$ cat src/rtl/rv_decode_stage_pkg.sv
// Shared RV32I decode definitions: format codes, opcode constants, decoded-entry
// layout and the register-name string helper.
package rv_decode_stage_pkg;

    typedef enum logic [2:0] {
        FMT_R   = 3'd0,
        FMT_I   = 3'd1,
        FMT_S   = 3'd2,
        FMT_B   = 3'd3,
        FMT_U   = 3'd4,
        FMT_J   = 3'd5,
        FMT_ILL = 3'd7
    } fmt_e;

    localparam logic [6:0] OPC_LUI    = 7'b0110111;
    localparam logic [6:0] OPC_AUIPC  = 7'b0010111;
    localparam logic [6:0] OPC_JAL    = 7'b1101111;
    localparam logic [6:0] OPC_JALR   = 7'b1100111;
    localparam logic [6:0] OPC_LOAD   = 7'b0000011;
    localparam logic [6:0] OPC_OPIMM  = 7'b0010011;
    localparam logic [6:0] OPC_BRANCH = 7'b1100011;
    localparam logic [6:0] OPC_STORE  = 7'b0100011;
    localparam logic [6:0] OPC_OP     = 7'b0110011;

    localparam int unsigned NAME_W = 256;

    typedef struct packed {
        logic [31:0] pc;
        logic [31:0] instr;
        fmt_e        fmt;
        logic [4:0]  rd;
        logic [4:0]  rs1;
        logic [4:0]  rs2;
        logic [31:0] imm;
        logic        illegal;
    } dec_entry_t;

    // ASCII "x<n>" right-justified in a 256-bit vector, zero-filled on the left.
    function automatic logic [NAME_W-1:0] reg_name(input logic [4:0] id);
        logic [7:0] tens;
        logic [7:0] ones;
        tens = 8'h30 + 8'(id / 5'd10);
        ones = 8'h30 + 8'(id % 5'd10);
        if (id < 5'd10)
            return {240'd0, 8'h78, ones};
        else
            return {232'd0, 8'h78, tens, ones};
    endfunction

endpackage

$ cat src/rtl/rv_decode_stage_fields.sv
// Combinational RV32I field extraction: format, register ids, immediate, illegal flag.
module rv_decode_fields
    import rv_decode_stage_pkg::*;
(
    input  logic [31:0] instr_i,
    output fmt_e        fmt_o,
    output logic [4:0]  rd_o,
    output logic [4:0]  rs1_o,
    output logic [4:0]  rs2_o,
    output logic [31:0] imm_o,
    output logic        illegal_o
);

    always_comb begin
        fmt_o     = FMT_ILL;
        rd_o      = '0;
        rs1_o     = '0;
        rs2_o     = '0;
        imm_o     = '0;
        illegal_o = 1'b0;
        case (instr_i[6:0])
            OPC_LUI, OPC_AUIPC: begin
                fmt_o = FMT_U;
                rd_o  = instr_i[11:7];
                imm_o = {instr_i[31:12], 12'b0};
            end
            OPC_JAL: begin
                fmt_o = FMT_J;
                rd_o  = instr_i[11:7];
                imm_o = {{11{instr_i[31]}}, instr_i[31], instr_i[19:12],
                         instr_i[20], instr_i[30:21], 1'b0};
            end
            OPC_JALR, OPC_LOAD, OPC_OPIMM: begin
                fmt_o = FMT_I;
                rd_o  = instr_i[11:7];
                rs1_o = instr_i[19:15];
                imm_o = {{20{instr_i[31]}}, instr_i[31:20]};
            end
            OPC_BRANCH: begin
                fmt_o = FMT_B;
                rs1_o = instr_i[19:15];
                rs2_o = instr_i[24:20];
                imm_o = {{19{instr_i[31]}}, instr_i[31], instr_i[7],
                         instr_i[30:25], instr_i[11:8], 1'b0};
            end
            OPC_STORE: begin
                fmt_o = FMT_S;
                rs1_o = instr_i[19:15];
                rs2_o = instr_i[24:20];
                imm_o = {{20{instr_i[31]}}, instr_i[31:25], instr_i[11:7]};
            end
            OPC_OP: begin
                fmt_o = FMT_R;
                rd_o  = instr_i[11:7];
                rs1_o = instr_i[19:15];
                rs2_o = instr_i[24:20];
            end
            default: begin
                fmt_o = FMT_ILL;
            end
        endcase
        illegal_o = (fmt_o == FMT_ILL);
    end

endmodule

$ cat src/rtl/rv_decode_stage_reghelper.sv
// REGHELPER: maps a register id to its printable name.
module REGHELPER
    import rv_decode_stage_pkg::*;
(
    input  logic [4:0]        id_i,
    output logic [NAME_W-1:0] name_o
);

    always_comb begin
        name_o = reg_name(id_i);
    end

endmodule

$ cat src/rtl/rv_decode_stage.sv
// Registered RV32I decode stage: decode on input, two-entry (head + skid) buffer,
// register names from head ids, and a retire counter.
module rv_decode_stage
    import rv_decode_stage_pkg::*;
#(
    parameter int unsigned CNT_W = 32
) (
    input  logic              clk,
    input  logic              reset,
    input  logic              flush,
    input  logic              in_valid,
    output logic              in_ready,
    input  logic [31:0]       in_pc,
    input  logic [31:0]       in_instr,
    output logic              out_valid,
    input  logic              out_ready,
    output logic [31:0]       out_pc,
    output logic [31:0]       out_instr,
    output logic [2:0]        out_fmt,
    output logic [4:0]        out_rd,
    output logic [4:0]        out_rs1,
    output logic [4:0]        out_rs2,
    output logic [31:0]       out_imm,
    output logic [NAME_W-1:0] out_rd_name,
    output logic [NAME_W-1:0] out_rs1_name,
    output logic [NAME_W-1:0] out_rs2_name,
    output logic              out_illegal,
    output logic [CNT_W-1:0]  instr_count
);

    dec_entry_t       in_dec;
    fmt_e             dec_fmt;
    logic [4:0]       dec_rd;
    logic [4:0]       dec_rs1;
    logic [4:0]       dec_rs2;
    logic [31:0]      dec_imm;
    logic             dec_illegal;

    dec_entry_t       head_q, head_d;
    dec_entry_t       skid_q, skid_d;
    logic             head_vld_q, head_vld_d;
    logic             skid_vld_q, skid_vld_d;
    logic [CNT_W-1:0] cnt_q, cnt_d;
    logic             push;
    logic             pop;

    rv_decode_fields u_fields (
        .instr_i   (in_instr),
        .fmt_o     (dec_fmt),
        .rd_o      (dec_rd),
        .rs1_o     (dec_rs1),
        .rs2_o     (dec_rs2),
        .imm_o     (dec_imm),
        .illegal_o (dec_illegal)
    );

    always_comb begin
        in_dec         = '0;
        in_dec.pc      = in_pc;
        in_dec.instr   = in_instr;
        in_dec.fmt     = dec_fmt;
        in_dec.rd      = dec_rd;
        in_dec.rs1     = dec_rs1;
        in_dec.rs2     = dec_rs2;
        in_dec.imm     = dec_imm;
        in_dec.illegal = dec_illegal;
    end

    // in_ready depends only on the skid flop, so a push never coincides with a full buffer.
    always_comb begin
        push       = in_valid && !skid_vld_q;
        pop        = head_vld_q && out_ready;
        head_d     = head_q;
        skid_d     = skid_q;
        head_vld_d = head_vld_q;
        skid_vld_d = skid_vld_q;
        cnt_d      = pop ? cnt_q + CNT_W'(1) : cnt_q;

        if (flush) begin
            head_vld_d = 1'b0;
            skid_vld_d = 1'b0;
        end else if (pop) begin
            if (skid_vld_q) begin
                head_d     = skid_q;
                skid_vld_d = 1'b0;
            end else begin
                head_vld_d = push;
                if (push)
                    head_d = in_dec;
            end
        end else if (push) begin
            if (head_vld_q) begin
                skid_d     = in_dec;
                skid_vld_d = 1'b1;
            end else begin
                head_d     = in_dec;
                head_vld_d = 1'b1;
            end
        end
    end

    always_ff @(posedge clk or posedge reset) begin
        if (reset) begin
            head_q     <= '0;
            skid_q     <= '0;
            head_vld_q <= 1'b0;
            skid_vld_q <= 1'b0;
            cnt_q      <= '0;
        end else begin
            head_q     <= head_d;
            skid_q     <= skid_d;
            head_vld_q <= head_vld_d;
            skid_vld_q <= skid_vld_d;
            cnt_q      <= cnt_d;
        end
    end

    always_comb begin
        in_ready    = !skid_vld_q;
        out_valid   = head_vld_q;
        out_pc      = head_q.pc;
        out_instr   = head_q.instr;
        out_fmt     = head_q.fmt;
        out_rd      = head_q.rd;
        out_rs1     = head_q.rs1;
        out_rs2     = head_q.rs2;
        out_imm     = head_q.imm;
        out_illegal = head_q.illegal;
        instr_count = cnt_q;
    end

    REGHELPER u_rd_name  (.id_i(head_q.rd),  .name_o(out_rd_name));
    REGHELPER u_rs1_name (.id_i(head_q.rs1), .name_o(out_rs1_name));
    REGHELPER u_rs2_name (.id_i(head_q.rs2), .name_o(out_rs2_name));

endmodule

$ cat config.mk
export PLATFORM = asap7
export DESIGN_NAME = rv_decode_stage
export DESIGN_NICKNAME = d
export VERILOG_FILES = /design/src/rtl/rv_decode_stage_pkg.sv /design/src/rtl/rv_decode_stage_fields.sv /design/src/rtl/rv_decode_stage_reghelper.sv /design/src/rtl/rv_decode_stage.sv
export SDC_FILE = /design/constraint.sdc
export NUM_CORES = 1
export LEC_CHECK = 0
export BUFFER_PORTS_ARGS = -buffer_cell BUFx4_ASAP7_75t_R
export CAP_MARGIN = 15
export CORE_AREA = 0.5 0.5 33.6 33.8
export CORNER = TC
export CTS_BUF_LIST = BUFx4_ASAP7_75t_R
export CTS_CLUSTER_SIZE = 8
export DETAILED_ROUTE_END_ITERATION = 12
export DIE_AREA = 0 0 34.1 34.3
export PLACE_DENSITY = 0.55
export SLEW_MARGIN = 20
export SYNTH_ARGS = -nofsm -noshare
export SYNTH_HDL_FRONTEND = slang
export SYNTH_SLANG_ARGS = --single-unit
$ cat constraint.sdc
# times in ps, capacitances in fF
create_clock -name clk -period 900 [get_ports clk]
set_input_delay 45 -clock clk [delete_from_list [all_inputs] [get_ports clk]]
set_output_delay 45 -clock clk [all_outputs]
set_load 0.5 [all_outputs]
==> results of run 1 <==
==> sequential cells by signal (all words and copies together), names as in the netlist <==
register	flops
out_imm	32
out_illegal	1
skid_vld_q	1
instr_count	32
out_rs1	5
out_valid	1
out_rs2	5
skid_q	115
out_fmt	3
out_instr	32
out_pc	32
out_rd	5
==> layout by cell type (no fill, tap or decap), types with 2 or more instances in the layout <==
cell type / count
BUFx6f: 5
OR3x1: 44
AOI22x1: 24
BUFx2: 224
AO221x1: 16
AND2x2: 30
OR4x2: 2
OR2x2: 6
BUFx3: 9
OAI22x1: 4
OA21x2: 108
TIEHIx1: 276
XNOR2x1: 6
AND4x1: 11
AND3x1: 52
AO21x1: 101
INVx4: 2
OR4x1: 13
AOI221x1: 9
MAJx2: 3
INVx1: 185
INVx3: 3
OA211x2: 75
BUFx4: 326
OAI21x1: 20
OR5x1: 8
AOI21x1: 22
XNOR2x2: 27
DFFASRHQNx1: 264
NOR2x1: 12
INVx2: 22
NAND2x1: 159
TIELOx1: 720
==> final cells by class <==
| cell class | instances | area share |
|---|---|---|
| Clock inverter | 25 | 0.00537 |
| Multi-Input combinational cell | 760 | 0.269 |
| Tap cell | 308 | 0.0306 |
| Inverter | 188 | 0.0283 |
| Timing Repair Buffer | 493 | 0.151 |
| Clock buffer | 73 | 0.0254 |
| Sequential cell | 264 | 0.341 |
| Tie cell | 996 | 0.149 |
==> through the flow <==
| stage | power (mW) | worst slack, ps | area, sq um | cells |
|---|---|---|---|---|
| 6_report | 1.06 | 438 | 293 | 3107 |
| 5_1_grt | 1.11 | 425 | 293 | 3107 |
| 4_1_cts | 1.06 | 459 | 290 | 3071 |
| 3_5_place_dp | 0.739 | 477 | 267 | 2783 |
| 3_3_place_gp | 0.738 | 483 | 267 | 2783 |
| 2_1_floorplan | 0.677 | 126 | 292 | 3050 |
==> critical path, cell delays in order, from the launching register on <==
cell	delay [ps]
DFFASRHQNx1	80
NAND2x1	28
OR4x1	49
BUFx3	48
BUFx3	82
NAND2x1	36
OA21x2	27
BUFx2	19
==> how the worst min path moves through the flow <==
stage                             from             to  slack, ps  cells after the start
after floorplan                  flush      out_valid         40                      1
after global placement      skid_q[18]     skid_q[18]         56                      1
after detailed placement    skid_q[38]     skid_q[38]         56                      1
after CTS                  in_instr[9]     skid_q[60]      0.001                      4
after global routing      in_instr[22]      skid_q[3]        0.8                      4
final                            reset  out_instr[23]         15                      4
==> kinds of logic after synthesis <==
group,count (synthesis),share of synthesized area
AO/OA/AOI/OAI,385,0.172
XOR/XNOR,33,0.0216
adder cells (fa/ha/maj),3,0.00158
buffers and inverters,1030,0.281
flip-flops,264,0.402
other,2,0.000352
AND/OR/NAND/NOR,339,0.122
==> where the power goes <==
group          internal (mW)  switching, mW  total (mW)
logic                  0.188          0.136       0.324
clock network          0.151          0.148       0.298
registers              0.385         0.0508       0.436
total                  0.723          0.335        1.06
==> routing by layer <==
layer  share of wire  global-route usage  up-vias
M7                 0                   0        -
M6                 0                   0        0
M5             0.076              0.0303        2
M4              0.12              0.0316      627
M3              0.42               0.110     1547
M2              0.39               0.144     9478
M1                 -                   -     6301
==> cells in the mapped netlist, types with 12 or more instances <==
library cell	instances
AO21x1	101
AND3x1	52
BUFx2	834
AOI21x1	22
AOI22x1	24
XNOR2x2	27
AND2x2	30
AO221x1	17
OR3x1	44
OA21x2	108
OAI21x1	20
OA211x2	75
NOR2x1	12
DFFASRHQNx1	264
OR4x1	13
INVx1	186
NAND2x1	159
==> results.py, run 1 <==
metrics = {
    "sta": {
        "whs_ps": 14.6,
        "setup_viol": 0,
        "tightest_slew_ps": 360,
        "hold_viol_final": 0,
        "min_period_over_period": 0.513,
        "max_freq_mhz": 2160,
        "tns_ps": 0,
        "fin_skew_ps": 9.20,
        "slew_viol_final": 31,
        "timing.slew.headroom": -0.126,
        "rsz0062_at_grt": "false",
        "fin_crit_ps": 462,
    },
    "synthesis": {
        "syn-cell-area_sq_um": 249,
        "synth_area_leader_cell": "DFFASRHQNx1",
        "synth_top_area_frac": 0.402,
        "yosys-top-cells-area": "DFFASRHQNx1, BUFx2, NAND2x1, OA21x2, AO21x1",
        "async_flop_share": 1.00,
        "yosysWarnings": 1,
        "avgSynthCellArea_sq_um": 0.121,
        "synth_seq_cells": 264,
        "synth_cell_types": 37,
        "syn_inst": 2056,
        "yosysSeqAreaShare": 0.402,
        "synth_ff_type": "DFFASRHQNx1",
    },
    "final_layout": {
        "seqCellArea_sq_um": 100,
        "syn_to_final_growth_pct": 17.8,
        "diodes": 0,
        "num-fill-cells": 5081,
        "drive_gt1_frac": 0.304,
        "multiInputGateArea_sq_um": 78.9,
        "fin_nets": 2825,
        "utilization": 0.267,
    },
    "placement": {
        "gp_congestion": 0.529,
        "hpwl_microns": 4370,
        "io_buffers": 253,
    },
    "cts": {
        "ctsHoldBuffers": 190,
        "cts_buffers": 53,
        "clock_latency_ps": 108,
        "clock-sinks": 264,
        "clockRootBuffer": "BUFx4",
        "clkTransAtPathRegs_ps": 18,
        "ctsResizeCount": 0,
        "cts_setup_buffers": 0,
        "cts_tree": "done",
        "clockBufferDepth": 3,
        "h-tree-depth": 2,
    },
    "outcome": {
        "status": "finished with violations",
        "violations": "slew limit",
    },
    "global_routing": {
        "overflow": 0,
        "grt_start_max_net_pins": 122,
        "grt_pass1_vias": 16300,
        "track_usage": 0.0635,
        "grt_pass1_wl_microns": 9240,
    },
    "route": {
        "drc": 0,
        "m4_length_microns": 749,
        "wl_m2_microns": 2510,
        "dr.pass1.iters": 4,
        "wl_m3_microns": 2690,
        "first_iter_violations": 390,
        "vias": 18000,
        "avgRoutedWirePerCell_microns": 2.07,
        "wl_microns": 6440,
        "ant_nets": 0,
        "vias_per_cell": 5.78,
    },
    "critical_path": {
        "reg2reg_setup_slack_ps": 438,
        "startpoint_type": "flip-flop",
        "timing.rr.start": "skid_vld_q",
        "ff2ff_path_depth": 7,
        "worstSetupStartpoint": "skid_vld_q",
        "crit_end": "skid_q[52]",
        "cp-end-kind": "flip-flop",
        "reg2reg_to": "skid_q[52]",
        "cp.required_ps": 987,
        "worstSetupPathType": "reg2reg",
        "cp_max_fo": 54,
        "worstPathArrival_ps": 549,
    },
    "job": {
        "cap_violations": 0,
    },
    "die": {
        "dieHeight_microns": 34.3,
        "die_w_microns": 34.1,
        "design.die.area_sq_mm": 0.00117,
        "placementRows": 123,
        "design.core.area_sq_mm": 0.00110,
        "start_util": 0.227,
        "ioPinCount": 986,
    },
    "pwr": {
        "p_leak_nw": 187,
        "power.density_mw_per_mm2": 3610,
        "irDropWorstVdd_mv": 0.713,
    },
    "min_path": {
        "hold_class": "in2async",
    },
}
(Power assumes the default switching activity.)
==> inputs of run 2 (changes only) <==
--- a/config.mk
+++ b/config.mk
@@ -5,6 +5,7 @@
 export SDC_FILE = /design/constraint.sdc
 export NUM_CORES = 1
 export LEC_CHECK = 0
+export ABC_AREA = 1
 export BUFFER_PORTS_ARGS = -buffer_cell BUFx4_ASAP7_75t_R
 export CAP_MARGIN = 15
 export CORE_AREA = 0.5 0.5 33.6 33.8
@@ -13,7 +14,7 @@
 export CTS_CLUSTER_SIZE = 8
 export DETAILED_ROUTE_END_ITERATION = 12
 export DIE_AREA = 0 0 34.1 34.3
-export PLACE_DENSITY = 0.55
+export PLACE_DENSITY = 0.58
 export SLEW_MARGIN = 20
 export SYNTH_ARGS = -nofsm -noshare
 export SYNTH_HDL_FRONTEND = slang
==> constraint.sdc (replaced) <==
# times in ps, capacitances in fF
create_clock -name clk -period 420 [get_ports clk]
set_input_delay 21 -clock clk [delete_from_list [all_inputs] [get_ports clk]]
set_output_delay 21 -clock clk [all_outputs]
set_load 0.5 [all_outputs]
==> run 2 against run 1 <==
Effect of this change: the run now ends clean; global-route usage down 0.11 points; power increased by 100%; sequential share of layout area down 2.1 points; critical path depth up 1; first-iteration DRC count down 18%; critical path type is now reg2out.
==> results.py, run 2 <==
metrics = {
    "outcome": {
        "status": "complete, no violations",
    },
    "die": {
        "start_util": 0.241,
        "die_w_microns": 34.1,
        "design.core.area_sq_mm": 0.00110,
        "design.die.area_sq_mm": 0.00117,
        "placementRows": 123,
        "ioPinCount": 986,
        "dieHeight_microns": 34.3,
    },
    "synthesis": {
        "yosysSeqAreaShare": 0.379,
        "syn_inst": 2194,
        "synth_seq_cells": 264,
        "avgSynthCellArea_sq_um": 0.120,
        "synth_top_area_frac": 0.379,
        "yosys-top-cells-area": "DFFASRHQNx1, BUFx2, AO21x1, NOR2x1, AOI211x1",
        "yosysMostFrequentCell": "BUFx2",
        "synth_area_leader_cell": "DFFASRHQNx1",
        "synth_commonest_cells": "BUFx2, DFFASRHQNx1, INVx1, AO21x1, NOR2x1",
        "syn-cell-area_sq_um": 264,
        "async_flop_share": 1.00,
        "synth_ff_type": "DFFASRHQNx1",
        "synth_cell_types": 36,
        "yosysWarnings": 1,
    },
    "pwr": {
        "power.density_mw_per_mm2": 6830,
        "clockPowerShare": 0.286,
        "power.total_mw": 2.13,
        "p_leak_nw": 210,
        "p_seq_frac": 0.415,
        "switchingPower_mw": 0.672,
        "p_int_mw": 1.46,
        "switching_share": 0.315,
        "combPwrFrac": 0.299,
        "irDropWorstVdd_mv": 3.12,
    },
    "global_routing": {
        "grt_pass1_wl_microns": 9260,
        "grtUsagem3": 0.110,
        "grt_pass1_vias": 17100,
        "use_m4": 0.0204,
        "grt.busiest_layer": "M2",
        "overflow": 0,
        "gr-usage-m2": 0.150,
        "grt_start_max_net_pins": 85,
        "track_usage": 0.0625,
    },
    "final_layout": {
        "fin_nets": 3039,
        "final_cell_mix": "TIELOx1, BUFx4, TIEHIx1",
        "diodes": 0,
        "utilization": 0.284,
        "largest_reg_flops": 115,
        "final_area_sq_um": 312,
        "largest_register": "skid_q",
        "final_common_cell": "TIELOx1",
        "fin_cells": 3308,
        "drive_gt1_frac": 0.270,
        "syn_to_final_growth_pct": 18.2,
    },
    "job": {
        "cap_violations": 0,
    },
    "critical_path": {
        "cp.required_ps": 399,
        "cp-end-kind": "output port",
        "critical_path.slowest_cell": "DFFASRHQNx1",
        "worstSetupStartpoint": "out_rs2[2]",
        "cp_max_fo": 5,
        "worstSetupPathType": "reg2out",
        "cp_cell_sequence": "INVx1, AO21x1, OAI21x1, NAND2x1, AO21x1, NAND2x1, XOR2x2, BUFx4",
        "slowest_delay_ps": 81,
        "timing.rr.start": "skid_vld_q",
        "worstPathArrival_ps": 369,
        "startpoint_type": "flip-flop",
    },
    "cts": {
        "clockBufferDepth": 3,
        "clockRootBuffer": "BUFx4",
        "cts_tree": "done",
        "h-tree-depth": 2,
        "cts_buffers": 52,
        "ctsResizeCount": 0,
        "clock_latency_ps": 105,
        "clock-sinks": 264,
        "clkTransAtPathRegs_ps": 18,
    },
    "sta": {
        "tightest_slew_ps": 272,
        "timing.slew.headroom": 0.149,
        "whs_ps": 8.94,
        "setup_slack_ps": 29.8,
        "rsz0062_at_grt": "false",
        "fin_crit_ps": 390,
        "setup_viol": 0,
        "hold_viol_final": 0,
        "slew_viol_final": 0,
        "tns_ps": 0,
        "max_freq_mhz": 2560,
        "min_period_over_period": 0.929,
        "fin_skew_ps": 7.43,
    },
    "placement": {
        "place_area_sq_um": 283,
        "io_buffers": 253,
        "hpwl_microns": 4610,
        "dp.cells": 2946,
        "dp_slack_ps": 65.3,
        "gp_congestion": 0.535,
    },
    "route": {
        "avgRoutedWirePerCell_microns": 1.91,
        "vias_per_cell": 5.57,
        "dr.pass1.iters": 3,
        "wl_microns": 6330,
        "vias": 18400,
        "drc": 0,
        "first_iter_violations": 320,
        "ant_nets": 0,
    },
    "min_path": {
        "hold_class": "in2reg",
        "hold_start": "in_instr[31]",
    },
}
run 2: cell count changes in the layout (fill, tap and decap cells not counted), sizes merged, moves of 32 or more:
cell	previous run	this run
AND2	30	72
AO21	101	188
AOI211	1	59
BUF	566	632
NAND2	159	102
NOR2	12	177
OA21	108	44
OA211	75	0
OAI21	20	80
OR3	45	11
XNOR2	33	0
XOR2	0	32
run 2: final timing paths:
check / slack, ps / depth (start not counted) / endpoint
worst max-delay path: 30 / 8 / out_rs2_name[2]
worst min-delay path: 9 / 5 / skid_q[82]
worst max register to register: 52 / 9 / skid_q[108]
worst min register to register: 55 / 1 / skid_q[17]
max in group asynchronous: 305 / 8 / out_rs2[2]
min in group asynchronous: 12 / 6 / out_instr[7]
run 2: power by group through the flow:
stage / clock network (mW) / registers (mW) / logic [mW]
after global placement: 0 / 0.898 / 0.543
after floorplan: 0 / 0.890 / 0.484
after CTS: 0.627 / 0.885 / 0.634
final: 0.610 / 0.884 / 0.637
after global routing: 0.659 / 0.893 / 0.680
after detailed placement: 0 / 0.899 / 0.545
run 2: cells by family after synthesis:
group | share of synthesized area
xor gates and xnor gates | 0.0194
and+or+nand+nor | 0.148
other | 0.000331
DFF | 0.379
AOI/OAI and AO/OA | 0.180
buffers and inverters | 0.274
run 2: area by class of cell:
| type | count | area (sq um) |
|---|---|---|
| inverters | 216 | 9.77 |
| repair buffers | 558 | 49.8 |
| well taps | 308 | 8.98 |
| flip-flops and latches | 264 | 100 |
| tie cells | 996 | 43.6 |
| clock inverters | 10 | 0.656 |
| clock buffers | 74 | 7.55 |
| fillers | 5187 | 785 |
| multi-input cells | 882 | 91.6 |
run 2: repair_timing:
item,4_1_cts,5_1_grt
setup endpoints to repair,0,2
endpoints found under the hold margin,297,4
setup buffers,0,4
hold buffers,268,4
run 2: routing by layer:
layer / up-vias / wire length (microns)
M1: 6697 / -
M2: 9553 / 2600
M3: 1571 / 2650
M4: 615 / 626
M5: 2 / 454
M6: 0 / 0
M7: - / 0
run 2: critical path: cells and delay by family (launching register included):
kind | cells | cell delay (ps)
buffers and inverters | 2 | 52
AO/OA/AOI/OAI | 3 | 71
flip-flops | 1 | 81
AND/OR/NAND/NOR | 2 | 27
XOR/XNOR | 1 | 34
==> inputs of run 3 (changes only) <==
--- a/config.mk
+++ b/config.mk
@@ -14,7 +14,8 @@
 export CTS_CLUSTER_SIZE = 8
 export DETAILED_ROUTE_END_ITERATION = 12
 export DIE_AREA = 0 0 34.1 34.3
-export PLACE_DENSITY = 0.58
+export HOLD_SLACK_MARGIN = 3.0
+export PLACE_DENSITY = 0.56
 export SLEW_MARGIN = 20
 export SYNTH_ARGS = -nofsm -noshare
 export SYNTH_HDL_FRONTEND = slang
==> constraint.sdc (replaced) <==
# times in ps, capacitances in fF
create_clock -name clk -period 380 [get_ports clk]
set_input_delay 19 -clock clk [delete_from_list [all_inputs] [get_ports clk]]
set_output_delay 19 -clock clk [all_outputs]
set_load 0.5 [all_outputs]
==> run 3 against run 2 <==
Effect of this change: die area stayed put; core utilization is 0.51 points higher; worst hold slack improved by 4.5 ps; non-clock buffer count up 57; clock skew grew 1.3 ps; final area up 1.8%; combinational power up 12%; global-route usage increased by 0.11 points; setup slack got worse by 9.3 ps; power increased by 12%; via count increased by 1.9%; largest power group unchanged.
==> results.py, run 3 (same netlist as run 2, synthesis figures left out) <==
metrics = {
    "route": {
        "avgRoutedWirePerCell_microns": 1.89,
        "drc": 0,
        "vias_per_cell": 5.57,
        "first_iter_violations": 351,
        "ant_nets": 0,
        "vias": 18800,
        "dr.pass1.iters": 4,
        "wl_microns": 6380,
    },
    "pwr": {
        "switchingPower_mw": 0.757,
        "irDropWorstVdd_mv": 3.30,
        "combPwrFrac": 0.299,
        "power.density_mw_per_mm2": 7540,
        "power.total_mw": 2.39,
        "p_leak_nw": 219,
        "p_seq_frac": 0.408,
        "clockPowerShare": 0.293,
        "switching_share": 0.316,
        "p_int_mw": 1.64,
    },
    "placement": {
        "gp_congestion": 0.543,
        "dp_slack_ps": 38.3,
        "dp.cells": 2956,
        "hpwl_microns": 4670,
        "place_area_sq_um": 284,
        "io_buffers": 253,
    },
    "critical_path": {
        "cp_cell_sequence": "INVx2, AO21x1, OAI21x1, NAND2x1, AO21x2, NAND2x1, XOR2x2, BUFx6f",
        "slowest_delay_ps": 72,
        "startpoint_type": "flip-flop",
        "cp_common_cell": "NAND2x1",
        "cp-end-kind": "output port",
        "cp_max_fo": 3,
        "crit_cells": 8,
        "timing.rr.start": "skid_vld_q",
        "worstSetupPathType": "reg2out",
        "ff2ff_path_depth": 7,
        "worstSetupStartpoint": "out_rs2[4]",
        "worstPathArrival_ps": 340,
        "cp.required_ps": 361,
        "critical_path.slowest_cell": "DFFASRHQNx1",
        "crit_buf_inv": 2,
        "crit_family": "flip-flops",
    },
    "sta": {
        "min_period_over_period": 0.946,
        "tightest_slew_ps": 143,
        "max_freq_mhz": 2780,
        "rsz0062_at_grt": "true",
        "timing.slew.headroom": 0.552,
        "setup_viol": 0,
        "fin_crit_ps": 359,
        "setup_slack_ps": 20.5,
        "fin_skew_ps": 8.77,
        "hold_viol_final": 0,
        "slew_viol_final": 0,
    },
    "die": {
        "design.die.area_sq_mm": 0.00117,
        "placementRows": 123,
        "design.core.area_sq_mm": 0.00110,
        "die_w_microns": 34.1,
        "dieHeight_microns": 34.3,
        "start_util": 0.241,
        "ioPinCount": 986,
    },
    "cts": {
        "clock_latency_ps": 105,
        "cts_tree": "done",
        "clkTransAtPathRegs_ps": 18,
        "h-tree-depth": 2,
        "clock-sinks": 264,
        "cts_buffers": 51,
        "clockBufferDepth": 3,
        "clockRootBuffer": "BUFx4",
    },
    "global_routing": {
        "grt_pass1_vias": 17300,
        "grt_pass1_wl_microns": 9440,
        "overflow": 0,
        "track_usage": 0.0635,
        "grt_start_max_net_pins": 55,
    },
    "final_layout": {
        "fin_nets": 3095,
        "syn_to_final_growth_pct": 20.3,
        "drive_gt1_frac": 0.289,
        "largest_register": "skid_q",
        "seqCellArea_sq_um": 100,
        "utilization": 0.289,
        "final_area_sq_um": 318,
        "num-fill-cells": 5192,
        "fin_cells": 3373,
        "final_cell_mix": "TIELOx1, BUFx4, BUFx2",
        "final_common_cell": "TIELOx1",
        "largest_reg_flops": 115,
        "diodes": 0,
        "multiInputGateArea_sq_um": 91.7,
    },
    "min_path": {
        "holdPathStages": 6,
        "hold_start": "in_instr[21]",
        "hold_class": "in2reg",
    },
    "job": {
        "cap_violations": 0,
    },
    "outcome": {
        "status": "complete, no violations",
    },
}
==> run 3: stage by stage <==
stage          setup TNS, ps  hold WS (ps)
2_1_floorplan              0          22.4
3_3_place_gp               0          45.3
3_5_place_dp               0          45.0
4_1_cts                    0          3.11
5_1_grt                -7.79          3.23
6_report                   0          13.5
==> run 3: what timing repair did <==
item	4_1_cts	5_1_grt
hold buffers	303	7
pin swaps	0	8
endpoints found under the hold margin	493	7
resized for setup	4	12
setup endpoints to repair	6	5
setup buffers	8	5
==> run 3: worst register-to-register path: cells and delay by family (launching register included) <==
kind            cells  stage delay [ps]
compound gates      3               98
flops               1               78
simple gates        1               23
buf+inv             3              134
==> run 3: power by group through the flow <==
stage,clock network [mW],registers (mW),logic [mW]
after floorplan,0,0.984,0.535
after global placement,0,0.996,0.602
after detailed placement,0,0.995,0.605
after CTS,0.720,0.979,0.711
after global routing,0.757,0.988,0.764
final,0.701,0.978,0.716
==> run 3: final cells by class <==
type                       count  share of cell area
clock buffer                  77              0.0247
multi-input combinational    882               0.289
sequential                   264               0.315
tap                          308              0.0283
tie                          996               0.137
inverter                     216              0.0311
clock inverter                15             0.00307
timing repair buffer         615               0.172
==> run 3: worst paths after layout <==
| check | to | slack [ps] |
|---|---|---|
| max in group asynchronous | out_imm[26] | 241 |
| worst min-delay path | skid_q[34] | 13 |
| worst max register to register | out_pc[22] | 25 |
| min in group asynchronous | instr_count[31] | 18 |
| worst max-delay path | out_rs2_name[2] | 21 |
| worst min register to register | skid_q[12] | 56 |
==> run 3: layer usage <==
layer	wire length, microns	part of all wire	track usage
M4	643	0.10	0.0219
M5	524	0.082	0.0320
M7	0	0	0
M6	0	0	0
M3	2600	0.41	0.111
M2	2610	0.41	0.151
